<file path="src/rtl/pistormx_pkg.sv">
// Shared definitions for the PiStorm-X 68K transaction front end:
// register map, STATUS bit layout and the queued command format.
package pistormx_pkg;

    localparam logic [1:0] REG_DATA    = 2'd0;
    localparam logic [1:0] REG_ADDR_LO = 2'd1;
    localparam logic [1:0] REG_ADDR_HI = 2'd2;
    localparam logic [1:0] REG_STATUS  = 2'd3;

    localparam int unsigned STAT_FULL     = 0;
    localparam int unsigned STAT_PENDING  = 1;
    localparam int unsigned STAT_OVERFLOW = 2;
    localparam int unsigned STAT_IPL_LSB  = 13;

    typedef struct packed {
        logic [22:0] addr;  // address bits [23:1]
        logic        a0;
        logic        sz;
        logic        rw;
        logic [15:0] data;
    } pistormx_cmd_t;

endpackage

</file>
<file path="src/rtl/pistormx_sync_fifo.sv">
// Single-clock FIFO with wrapping pointers and occupancy count.
// A push into a full FIFO is accepted when a pop happens in the same cycle.
module pistormx_sync_fifo #(
    parameter int unsigned DEPTH = 4,
    parameter int unsigned WIDTH = 42
) (
    input  logic                         clk,
    input  logic                         reset,
    input  logic                         push,
    input  logic                         pop,
    input  logic [WIDTH-1:0]             wdata,
    output logic [WIDTH-1:0]             rdata,
    output logic                         full,
    output logic                         empty,
    output logic [$clog2(DEPTH+1)-1:0]   count
);
    localparam int unsigned AW = $clog2(DEPTH);
    localparam int unsigned CW = $clog2(DEPTH + 1);

    logic [WIDTH-1:0] mem [DEPTH];
    logic [AW-1:0]    wr_ptr;
    logic [AW-1:0]    rd_ptr;
    logic [CW-1:0]    count_q;
    logic             wr_en;
    logic             rd_en;

    assign full  = (count_q == CW'(DEPTH));
    assign empty = (count_q == '0);
    assign count = count_q;
    assign rdata = mem[rd_ptr];
    assign rd_en = pop & ~empty;
    assign wr_en = push & (~full | rd_en);

    always_ff @(posedge clk) begin
        if (reset) begin
            for (int i = 0; i < DEPTH; i++) mem[i] <= '0;
            wr_ptr  <= '0;
            rd_ptr  <= '0;
            count_q <= '0;
        end else begin
            if (wr_en) begin
                mem[wr_ptr] <= wdata;
                wr_ptr      <= wr_ptr + AW'(1);
            end
            if (rd_en) rd_ptr <= rd_ptr + AW'(1);
            count_q <= count_q + CW'(wr_en) - CW'(rd_en);
        end
    end

endmodule

</file>
<file path="src/rtl/pistormx_txn_queue.sv">
// Pi-side front end for the 68K bus engine: synchronises Pi register writes,
// assembles them into bus commands, queues them and returns read data/status.
module pistormx_txn_queue
    import pistormx_pkg::*;
#(
    parameter int unsigned DEPTH       = 4,
    parameter int unsigned SYNC_STAGES = 2
) (
    input  logic        M68K_CLK,
    input  logic        RESET,
    input  logic [1:0]  PI_A,
    input  logic        PI_RD,
    input  logic        PI_WR,
    input  logic [15:0] PI_D_IN,
    output logic [15:0] PI_D_OUT,
    output logic        PI_D_OE,
    output logic        PI_TXN_IN_PROGRESS,
    input  logic [2:0]  IPL,
    output logic        CMD_VALID,
    input  logic        CMD_READY,
    output logic [22:0] CMD_ADDR,
    output logic        CMD_A0,
    output logic        CMD_SZ,
    output logic        CMD_RW,
    output logic [15:0] CMD_DATA,
    input  logic        RSP_VALID,
    input  logic [15:0] RSP_DATA,
    output logic        ST_RESET_OUT
);
    localparam int unsigned CW = $clog2(DEPTH + 1);
    localparam int unsigned SW = 19;

    // WR, A and D share one chain so they stay aligned.
    logic [SW-1:0] sync_q [SYNC_STAGES];
    logic          wr_prev_q;
    logic          s_wr;
    logic [1:0]    s_a;
    logic [15:0]   s_d;
    logic          wr_event;

    logic [15:0]   data_stage_q, data_stage_d;
    logic [14:0]   addr_lo_q, addr_lo_d;
    logic          a0_q, a0_d;
    logic          pending_q, pending_d;
    logic          overflow_q, overflow_d;
    logic [15:0]   rd_data_q, rd_data_d;
    logic          st_reset_q, st_reset_d;
    logic          busy_q, busy_d;

    pistormx_cmd_t new_cmd;
    pistormx_cmd_t head;
    logic          push_req, push_ok, pop;
    logic          full, empty;
    logic [CW-1:0] count, count_next;
    logic [15:0]   status_word;

    assign s_wr     = sync_q[SYNC_STAGES-1][18];
    assign s_a      = sync_q[SYNC_STAGES-1][17:16];
    assign s_d      = sync_q[SYNC_STAGES-1][15:0];
    assign wr_event = s_wr & ~wr_prev_q;

    assign new_cmd  = '{addr: {s_d[7:0], addr_lo_q}, a0: a0_q, sz: s_d[8], rw: s_d[9],
                        data: data_stage_q};
    assign pop      = ~empty & CMD_READY;
    assign push_req = wr_event & (s_a == REG_ADDR_HI);
    // A second outstanding read is refused just like a push into a full FIFO.
    assign push_ok  = push_req & ~(new_cmd.rw & pending_q) & (~full | pop);
    assign count_next = count + CW'(push_ok) - CW'(pop);

    always_ff @(posedge M68K_CLK) begin
        if (RESET) begin
            for (int i = 0; i < SYNC_STAGES; i++) sync_q[i] <= '0;
            wr_prev_q <= 1'b0;
        end else begin
            sync_q[0] <= {PI_WR, PI_A, PI_D_IN};
            for (int i = 1; i < SYNC_STAGES; i++) sync_q[i] <= sync_q[i-1];
            wr_prev_q <= s_wr;
        end
    end

    always_comb begin
        data_stage_d = data_stage_q;
        addr_lo_d    = addr_lo_q;
        a0_d         = a0_q;
        pending_d    = pending_q;
        overflow_d   = overflow_q;
        rd_data_d    = rd_data_q;
        st_reset_d   = st_reset_q;
        if (RSP_VALID) begin
            pending_d = 1'b0;
            rd_data_d = RSP_DATA;
        end
        if (wr_event) begin
            case (s_a)
                REG_DATA:    data_stage_d = s_d;
                REG_ADDR_LO: begin
                    addr_lo_d = s_d[15:1];
                    a0_d      = s_d[0];
                end
                REG_ADDR_HI: begin
                    if (!push_ok) overflow_d = 1'b1;
                    else if (new_cmd.rw) pending_d = 1'b1;
                end
                default: begin
                    st_reset_d = ~s_d[1];
                    if (s_d[2]) overflow_d = 1'b0;
                end
            endcase
        end
        busy_d = (count_next == CW'(DEPTH)) | pending_d | wr_event;
    end

    always_ff @(posedge M68K_CLK) begin
        if (RESET) begin
            data_stage_q <= '0;
            addr_lo_q    <= '0;
            a0_q         <= 1'b0;
            pending_q    <= 1'b0;
            overflow_q   <= 1'b0;
            rd_data_q    <= '0;
            st_reset_q   <= 1'b0;
            busy_q       <= 1'b0;
        end else begin
            data_stage_q <= data_stage_d;
            addr_lo_q    <= addr_lo_d;
            a0_q         <= a0_d;
            pending_q    <= pending_d;
            overflow_q   <= overflow_d;
            rd_data_q    <= rd_data_d;
            st_reset_q   <= st_reset_d;
            busy_q       <= busy_d;
        end
    end

    pistormx_sync_fifo #(
        .DEPTH (DEPTH),
        .WIDTH ($bits(pistormx_cmd_t))
    ) u_fifo (
        .clk   (M68K_CLK),
        .reset (RESET),
        .push  (push_ok),
        .pop   (pop),
        .wdata (new_cmd),
        .rdata (head),
        .full  (full),
        .empty (empty),
        .count (count)
    );

    // Pi read path is deliberately unsynchronised: the Pi holds A/RD stable.
    always_comb begin
        status_word                         = '0;
        status_word[STAT_IPL_LSB +: 3]      = IPL;
        status_word[STAT_OVERFLOW]          = overflow_q;
        status_word[STAT_PENDING]           = pending_q;
        status_word[STAT_FULL]              = full;
        PI_D_OE  = PI_RD & ((PI_A == REG_DATA) | (PI_A == REG_STATUS));
        PI_D_OUT = '0;
        if (PI_A == REG_DATA) PI_D_OUT = rd_data_q;
        else if (PI_A == REG_STATUS) PI_D_OUT = status_word;
    end

    assign PI_TXN_IN_PROGRESS = busy_q;
    assign ST_RESET_OUT       = st_reset_q;
    assign CMD_VALID          = ~empty;
    assign CMD_ADDR           = head.addr;
    assign CMD_A0             = head.a0;
    assign CMD_SZ             = head.sz;
    assign CMD_RW             = head.rw;
    assign CMD_DATA           = head.data;

endmodule

</file>
<file path="config.mk">
export PLATFORM = ihp-sg13g2
export DESIGN_NAME = pistormx_txn_queue
export DESIGN_NICKNAME = d
export VERILOG_FILES = /design/src/rtl/pistormx_pkg.sv /design/src/rtl/pistormx_sync_fifo.sv /design/src/rtl/pistormx_txn_queue.sv
export SDC_FILE = /design/constraint.sdc
export NUM_CORES = 1
export LEC_CHECK = 0
export ABC_AREA = 1
export BUFFER_PORTS_ARGS = -buffer_cell sg13g2_buf_4
export CORE_ASPECT_RATIO = 1.75
export CORE_MARGIN = 35
export CORE_UTILIZATION = 51
export DETAILED_ROUTE_END_ITERATION = 10
export GPL_ROUTABILITY_DRIVEN = 0
export PLACE_DENSITY_LB_ADDON = 0.25
export SYNTH_ARGS = -nofsm -noshare
export SYNTH_HDL_FRONTEND = slang
export SYNTH_HIERARCHICAL = 1
export SYNTH_SLANG_ARGS = --single-unit
</file>
<file path="constraint.sdc">
create_clock -name M68K_CLK -period 1.35 [get_ports M68K_CLK]
set_input_delay 0.0675 -clock M68K_CLK [delete_from_list [all_inputs] [get_ports M68K_CLK]]
set_output_delay 0.0675 -clock M68K_CLK [all_outputs]
set_load 0.1 [all_outputs]
</file>
; Yosys cells after proc, flatten, opt, wreduce, memory -nomap -nowiden
; Memories as Yosys holds them, arrays and structs flattened. A register that Yosys moved wholly into a read port is not among the register bits.
; Index checks and enable logic that the tools add are counted.
[word_totals]
wordCells = 83
ram_bits = 206
input_bits = 43
ff_bits = 60
n_memories = 2
[memory_table]
columns = memory, depth, word_bits, read_ports, rd_ports_with_merged_regs, write_ports, line
row1 = u_fifo.mem, 4, 42, 1, 1, 4, pistormx_sync_fifo.sv:20  ; logic [WIDTH-1:0] mem [DEPTH];
row2 = sync_q, 2, 19, 2, 0, 2, pistormx_txn_queue.sv:34  ; logic [SW-1:0] sync_q [SYNC_STAGES];
[classes]
addsub = 6
n_mux = 23
eq_ne = 6
n_bitwise = 23
n_reduce_logical = 11
[op_table]
columns = operator, count
row1 = 2-to-1 mux 42 bit, 1
row2 = OR reduction 42 bit, 1
row3 = 2-to-1 mux 19 bit, 2
row4 = 2-to-1 mux 16 bit, 2
row5 = 2-to-1 mux 1 bit, 14
row6 = AND 1 bit, 9
row7 = inverter 1 bit, 7
row8 = OR 1 bit, 7
row9 = adder 3 x 1 -> 3 bit, 2
row10 = equality test 3 bit (second input constant), 2
row11 = 2-to-1 mux 2 bit, 3
row12 = AND reduction 2 bit, 3
row13 = subtractor 3 x 1 -> 3 bit, 2
row14 = adder 2 x 1 -> 2 bit (second input constant), 2
row15 = equality test 2 bit (second input constant), 2
row16 = logical NOT 2 bit, 2
row17 = AND reduction 4 bit, 1
row18 = logical NOT 3 bit, 1
row19 = OR reduction 3 bit, 1
row20 = equality test 2 x 1 -> 1 bit (second input constant), 1
row21 = inequality test 2 bit (second input constant), 1
row22 = one-hot mux 1 bit (2 select lines), 1
row23 = nonzero test 2 bit, 1
row24 = OR reduction 2 bit, 1

; Logic depth before layout (Yosys ltp)
; Gate-level depths: netlist (run 1).
[logic_depth]
depth_word = 11
depth_mapped = 18
depth_no_buf = 15

; Hierarchy
; Netlist (run 1), hierarchy kept.
[modules_own_cells]
columns = mod, n_inst, area_per_inst_um2, cells_per_inst
row1 = pistormx_sync_fifo, 1, 15729.3, 976
row2 = pistormx_txn_queue, 1, 6682.4, 365

; Worst setup path after synthesis (run 1)
; OpenSTA, ideal clock, no wires.
[synth_timing]
path_kind = flip-flop to flip-flop
startpoint = reg u_fifo.count_q[1], in the netlist u_fifo/count[1]
endpoint = mem u_fifo.mem[3][0]
t_required_ns = 1.228
synth_period_minus_slack_ns = 1.841
t_arrival_ns = 1.719
setup_time_ns = 0.122
path_stages_with_launch = 16
slack_ns = -0.491
cell_sequence = dfrbpq_1 nor2_1 nand2_1 inv_1 inv_1 nand2_1 nand2_1 nand2_1 nor2b_1 nand2_2 inv_2 nand2_2 o21ai_1 buf_4 buf_8 mux2_1
[synth_lines]
columns = item, line
row1 = "start, declared", pistormx_sync_fifo.sv:23  ; logic [CW-1:0] count_q;
row2 = "start signal, assigned", pistormx_sync_fifo.sv:46  ; count_q <= count_q + CW'(wr_en) - CW'(rd_en);
row3 = "end, declared", pistormx_sync_fifo.sv:20

==> impl_metrics.csv, run 1 <==
group,metric,value,unit
global_route,grt_usage,7.78,%
cells_and_area,stdcell_count,1934,
yosys,ys_seq_elements,268,
critical_path,critical-path-top-delay-family,"simple AND/OR/NAND/NOR gates",
routing,wire_per_inst,26.1,µm
critical_path,setup.worst_path.start,"u_fifo/count[0]$_SDFF_PP0_",
cts,cts_buffer_depth,3,
sta,fin_crit,1550,ps
global_route,grt_overflow,0,
cells_and_area,syn_to_final_growth,45.4,%
floorplanning,start_util,52.0,%
critical_path,path_cells,"inv_2, nand2_2, inv_4, inv_8, nand2_2, nand2_2, nand2_2, nor2b_2, nand2_2, nor2_2, buf_2, inv_4, nor3_2, inv_2, buf_8, buf_2, o21ai_1",
cts,numCtsBuffers,43,
critical_path,worstSetupPathType,"flop to flop",
cells_and_area,fin_nets,1972,
critical_path,critPathMaxFanout,7,
sta,drv_fanout,0,
hold_path,hp-start,"CMD_READY",
pwr,p_int,16.0,mW
routing,metal4_length,2.57,mm
global_route,antenna_found_initial,0,
routing,first_pass_iters,5,
sta,final_max_slew_viol_count,0,
yosys,synth_ff_type,"dfrbpq_1",
floorplanning,taps,0,
routing,drt-total-wl,50.5,mm
cts,cts_sinks,268,
sta,finalClockSkew,14.8,ps
pwr,power_frac_seq,57.9,%
yosys,synth_area_leaders,"dfrbpq_1 59%, nand2_1 7.6%, o21ai_1 7.4%",
placed_design,dp.cells,1800,
routing,via_count,10700,
cts,clockRootBuffer,"buf_8",
sta,hold_viol,0,
sta,rsz0062_at_grt,"yes",
sta,period_share,114,%
critical_path,cp_num_cells,17,
yosys,yosysTopAreaCellShare,58.6,%
global_route,grt_pass1_wl,72.1,mm
pwr,leakage,985,nW
routing,viasPerCell,5.54,
hold_path,hold_class,"input port to flop",
cells_and_area,drive_gt1_share,25.1,%
sta,setup-tns-final,-18340,ps
yosys,syn_area,0.0224,mm²
sta,worst_slew_pin_slew,206,ps
critical_path,crit_slowest_cell,"dfrbpq_2",
critical_path,cp_slowest_stage_delay,200,ps
cts,htreeDepth,3,
pwr,peakVddDrop,13.1,mV
cts,cts_tree,"done",
yosys,ys_seq_area_share,58.6,%
critical_path,cp-end-kind,"flop",
yosys,synth_top_area_cell,"dfrbpq_1",
critical_path,crit_path_end,"u_fifo/mem[2][12]$_SDFFCE_PN0P_",
routing,wl_metal2,28.8,mm
placed_design,portBuffers,104,
routing,drt_iter0_drc,613,
cells_and_area,antenna_cells,0,
critical_path,worstPathArrival,1710,ps
floorplanning,ios,105,
floorplanning,fp-row-count,72,
sta,setup_ws,-195,ps
pwr,clock_power_share,37.9,%
run,cap_violations,0,
pwr,comb_power_share,4.2,%
critical_path,reg2reg_to,"u_fifo/mem[2][12]$_SDFFCE_PN0P_",
placed_design,dp.final_hpwl,35.4,mm
yosys,synth_top_cells_by_count,"268 x dfrbpq_1, 236 x nand2_1, 195 x inv_1",
global_route,grt_max_degree,9,
cts,insertion_delay,310,ps
outcome,violations,"setup timing",
global_route,grt_pass1_vias,10400,
routing,dr_wl_metal3,19.1,mm
critical_path,cpMostUsedCell,"nand2_2",
critical_path,required,1520,ps
cts,path_clk_slew,30,ps
sta,finalSetupViolations,169,
yosys,synthCells,1341,
routing,drc,0,
pwr,p_per_area,579,mW/mm²
critical_path,r2r_cells,17,
floorplanning,core_area,0.0431,mm²
sta,slew_headroom,91.8,%
yosys,synth.yosys.warnings,4,
critical_path,critPathLaunchType,"flop",
critical_path,regToRegSetupSlack,-200,ps
floorplanning,die_area,0.0794,mm²
critical_path,r2r_start,"u_fifo/count[0]$_SDFF_PP0_",
pwr,switching_share,15.0,%
floorplanning,die_x,228,µm
routing,top_layer,"Metal4",
pwr,power_switching,2.84,mW
routing,postRouteAntennaNets,0,
yosys,synth.avg_cell_area,16.7,µm²
critical_path,path_buf_inv,8,
yosys,synth.most_common_cell,"dfrbpq_1",
yosys,netlist-cell-type-count,26,
outcome,status,"finished, violations left",
floorplanning,die_y,347,µm
sta,fmax,647,MHz
[per-layer routing]
metal	track usage, %	vias to the layer above
Metal3	11.0	343
Metal4	0.145	0
Metal2	20.9	4926
Metal1	-	5446
Metal5	0	-
[placed cells by master (no fill, tap or decap), types with 42 or more instances in the layout]
cell and instances:
inv_1 190, o21ai_1 183, nor2b_1 43, mux2_1 42
nand2_2 116, nand2_1 126, a21oi_1 119, buf_8 116
buf_16 75, tiehi 268, buf_4 69, a22oi_1 42
dfrbpq_1 263, buf_1 88
[tightest hold or removal path: stages]
cell	delay, ps
buf_4	60
a21oi_1	80
nor2_1	40
nand3_1	50
nand2_1	60
nand2_1	60
inv_1	40
[power groups by stage]
stage,registers [mW],clock network [mW],logic [mW]
floorplan,11.0,0,0.429
global placement,11.0,0,0.576
detailed placement,11.0,0,0.582
CTS,10.9,7.20,0.695
global route,10.9,7.47,0.857
finish,10.9,7.15,0.795
[what timing repair did]
action,in CTS,in global routing
setup endpoints to repair,186,222
setup buffers,18,31
endpoints found under the hold margin,36,0
hold buffers,37,0
gates resized for setup,141,258
pin swaps,16,51
[through the flow]
step / utilization (%) / power, mW / setup slack, ps / hold slack [ps] / area [µm²]
after floorplan: - / 11.4 / -51.5 / 140 / 24500
after global placement: 61.9 / 11.6 / -53.4 / 223 / 26700
after detailed placement: 61.9 / 11.6 / -74.2 / 221 / 26700
after CTS: 70.7 / 18.8 / -66.5 / 84.9 / 30500
after global routing: 75.6 / 19.2 / -295 / 154 / 32600
final: 75.6 / 18.9 / -195 / 170 / 32600
[logic make-up after synthesis]
family	after synthesis	synth area share, %
multiplexers	42	3.40
AND/OR/NAND/NOR	374	12.9
XOR/XNOR	2	0.130
flip-flops	268	58.6
other	2	0.0648
buffers and inverters	288	9.80
AO/OA/AOI/OAI	365	15.1
[worst min-delay path by stage]
stage | endpoint | cells past startpoint
2_1_floorplan | rd_data_q[0]$_SDFFE_PP0P_ | 1
3_3_place_gp | sync_q[0][9]$_SDFF_PP0_ | 2
3_5_place_dp | sync_q[0][9]$_SDFF_PP0_ | 2
4_1_cts | u_fifo/wr_ptr[0]$_SDFFE_PP0P_ | 7
5_1_grt | pending_q$_SDFF_PP0_ | 7
6_report | pending_q$_SDFF_PP0_ | 7
[flip-flops by register name (all words and copies together) (netlist names), named ones only]
| name | flops |
|---|---|
| ST_RESET_OUT | 1 |
| addr_lo_q | 15 |
| overflow_q | 1 |
| sync_q | 38 |
| u_fifo/rd_ptr | 2 |
| a0_q | 1 |
| pending_q | 1 |
| u_fifo/mem | 168 |
| u_fifo/wr_ptr | 2 |
| data_stage_q | 16 |
| wr_prev_q | 1 |
| rd_data_q | 16 |
| PI_TXN_IN_PROGRESS | 1 |
| u_fifo/count | 3 |
[area by class of cell]
class,instances,area (µm²)
clock inverter,1,10.9
sequential,268,13100
timing repair buffer,363,6600
multi-input combinational,783,7720
fill,1650,10500
inverter,202,1150
tie,268,1950
clock buffer,49,2030
Note: power is estimated with default switching activity, not from simulation.
==> run 2: changes to the inputs <==
Settings changed: ABC_AREA 1 to 0.
Clock period 1.35 ns to 1.8 ns, I/O delays scaled along.
==> run 2 against run 1 <==
  * The run now ends clean
  * First-iteration DRC count is 26% lower
  * Cell area shrank 9.6%
  * Power shrank 24%
  * Largest cell class unchanged
==> impl_metrics.csv, run 2 <==
group,metric,value,unit
routing,postRouteAntennaNets,0,
yosys,synth_top_cells_by_count,"318 x nand2_1, 268 x dfrbpq_1, 164 x a21oi_1",
floorplanning,die_area,0.0819,mm²
critical_path,reg2reg_to,"u_fifo/mem[1][25]$_SDFFCE_PN0P_",
critical_path,crit_path_end,"u_fifo/mem[1][25]$_SDFFCE_PN0P_",
global_route,grt_pass1_wl,69.9,mm
yosys,synth.most_common_cell,"nand2_1",
global_route,grt_max_degree,9,
cells_and_area,fin_nets,1750,
cts,cts_tree,"done",
critical_path,path_buf_inv,3,
cells_and_area,stdcell_count,1712,
pwr,peakVddDrop,12.8,mV
critical_path,cp-end-kind,"flop",
critical_path,critPathLaunchType,"flop",
cts,clockRootBuffer,"buf_16",
pwr,total_power,14.4,mW
floorplanning,taps,0,
global_route,antenna_found_initial,0,
sta,hold_viol,0,
sta,drv_fanout,0,
critical_path,r2r_start,"u_fifo/count[0]$_SDFF_PP0_",
routing,first_pass_iters,5,
sta,worst_slew_pin_slew,375,ps
critical_path,cp_slowest_stage_delay,260,ps
yosys,netlist-cell-type-count,37,
routing,drt-total-wl,45.5,mm
cts,numCtsBuffers,43,
yosys,synth_top_area_cell,"dfrbpq_1",
critical_path,path_cells,"nor2_2, and2_1, inv_1, o21ai_1, nor2b_2, nand3b_1, a21oi_1, buf_4, buf_1, nand2_1, a21oi_1",
yosys,synth.yosys.warnings,4,
critical_path,required,1920,ps
cts,htreeDepth,3,
floorplanning,die_y,353,µm
cts,cts_sinks,268,
floorplanning,fp-row-count,74,
cts,insertion_delay,270,ps
floorplanning,start_util,51.7,%
yosys,ys_seq_area_share,56.1,%
floorplanning,ios,105,
sta,fmax,586,MHz
yosys,synth_area_leaders,"dfrbpq_1 56%, nand2_1 9.9%, mux4_1 6.8%",
critical_path,cp_num_cells,11,
sta,fin_crit,1710,ps
run,cap_violations,0,
critical_path,critical-path-top-delay-family,"simple AND/OR/NAND/NOR gates",
cells_and_area,largest_registers,"u_fifo/mem (168), sync_q (38)",
critical_path,setup.worst_path.start,"u_fifo/count[0]$_SDFF_PP0_",
hold_path,hold_class,"input port to flop",
placed_design,portBuffers,104,
sta,period_share,94.8,%
routing,via_count,9501,
critical_path,cpMostUsedCell,"a21oi_1",
pwr,p_per_area,487,mW/mm²
yosys,synth_ff_type,"dfrbpq_1",
routing,drc,0,
floorplanning,core_area,0.0452,mm²
yosys,syn_area,0.0234,mm²
sta,final_max_slew_viol_count,0,
critical_path,crit_slowest_cell,"dfrbpq_1",
yosys,yosysTopAreaCellShare,56.1,%
cells_and_area,syn_to_final_growth,25.9,%
cts,path_clk_slew,20,ps
cells_and_area,layout_common_cells,"318 x nand2_1, 268 x dfrbpq_1, 268 x tiehi, 164 x a21oi_1, 127 x nor2b_1",
routing,drt_iter0_drc,454,
pwr,leakage,1170,nW
cts,cts_buffer_depth,3,
critical_path,worstPathArrival,1830,ps
placed_design,dp.cells,1627,
cells_and_area,largest_reg_flops,168,
sta,finalClockSkew,7.45,ps
yosys,synth.avg_cell_area,19.4,µm²
cells_and_area,drive_gt1_share,14.3,%
cells_and_area,fillers,2187,
global_route,grt_usage,7.26,%
global_route,grt_overflow,0,
cells_and_area,antenna_cells,0,
outcome,status,"complete, no violations",
cells_and_area,utilization,65.1,%
cells_and_area,max_flop_register,"u_fifo/mem",
cells_and_area,layout_commonest_cell,"nand2_1",
routing,wire_per_inst,26.6,µm
critical_path,r2r_cells,11,
placed_design,dp.final_hpwl,34.8,mm
sta,slew_headroom,85.1,%
critical_path,critPathMaxFanout,8,
yosys,ys_seq_elements,268,
floorplanning,die_x,232,µm
yosys,synthCells,1203,
cts,postCtsSetupBuffers,0,
critical_path,regToRegSetupSlack,90,ps
critical_path,worstSetupPathType,"flop to flop",
global_route,grt_pass1_vias,9752,
sta,rsz0062_at_grt,"yes",
routing,viasPerCell,5.55,
sta,finalSetupViolations,0,
-- run 2: cell types whose count changed after synthesis, sizes merged, moves of 42 or more --
cell,before,now
o21ai,183,9
mux4,0,42
nor2,64,10
a21oi,140,184
inv,202,12
nand2,242,338
nor2b,44,130
-- run 2: where the power goes --
part,switching [mW],internal [mW]
registers,0.0335,8.14
clock network,1.81,3.96
logic,0.241,0.166
-- run 2: logic make-up after synthesis --
group	synth area share, %
mux	10.1
flops	56.1
simple gates	18.6
compound gates	8.51
other cells	0.0621
xor+xnor	0.310
buf+inv	6.25
-- run 2: timing repair --
| item | 4_1_cts | 5_1_grt |
|---|---|---|
| hold buffers | 35 | 0 |
| resized for setup | 0 | 5 |
| endpoints found under the setup margin | 0 | 133 |
| hold endpoints to repair | 35 | 0 |
-- run 2: routing by layer --
| layer | GRT usage [%] | vias up | wire length [µm] |
|---|---|---|---|
| Metal1 | - | 5011 | - |
| Metal3 | 11.0 | 173 | 19300 |
| Metal4 | 0.320 | 2 | 1050 |
| Metal5 | 0 | - | 2 |
| Metal2 | 18.5 | 4315 | 25100 |
-- run 2: final cells by class --
class                           count  area, µm²  area share, %
Timing Repair Buffer              289       3290           11.2
Inverter                           12       65.3          0.222
Clock buffer                       49       2220           7.55
Clock inverter                      1       10.9         0.0370
Sequential cell                   268      13100           44.6
Multi-Input combinational cell    825       8790           29.8
Tie cell                          268       1950           6.60
-- run 2: worst min path at each step --
| stage | start | endpoint | cells past startpoint |
|---|---|---|---|
| global placement | PI_D_IN[3] | sync_q[0][3]$_SDFF_PP0_ | 2 |
| finish | RSP_VALID | rd_data_q[15]$_SDFFE_PP0P_ | 3 |
| CTS | RSP_VALID | rd_data_q[15]$_SDFFE_PP0P_ | 3 |
| detailed placement | PI_D_IN[6] | sync_q[0][6]$_SDFF_PP0_ | 2 |
| global route | RSP_VALID | rd_data_q[15]$_SDFFE_PP0P_ | 3 |
| floorplan | PI_D_IN[0] | sync_q[0][0]$_SDFF_PP0_ | 1 |
-- run 2: metrics by stage --
stage | instance area [µm²] | worst slack (ps) | hold slack, ps | setup TNS, ps
3_5_place_dp | 26600 | 40.0 | 244 | 0
2_1_floorplan | 25300 | 316 | 180 | 0
3_3_place_gp | 26600 | 134 | 243 | 0
6_report | 29500 | 93.5 | 59.2 | 0
4_1_cts | 29400 | 21.5 | 20.2 | 0
5_1_grt | 29500 | -1.37 | 30.4 | -1.37
-- run 2: worst register-to-register path, stage by stage (launching register included) --
cell and delay, ps:
dfrbpq_1 260, nor2_2 130, and2_1 120, inv_1 40, o21ai_1 90, nor2b_2 120, nand3b_1 130, a21oi_1 140
buf_4 160, buf_1 150, nand2_1 120, a21oi_1 110
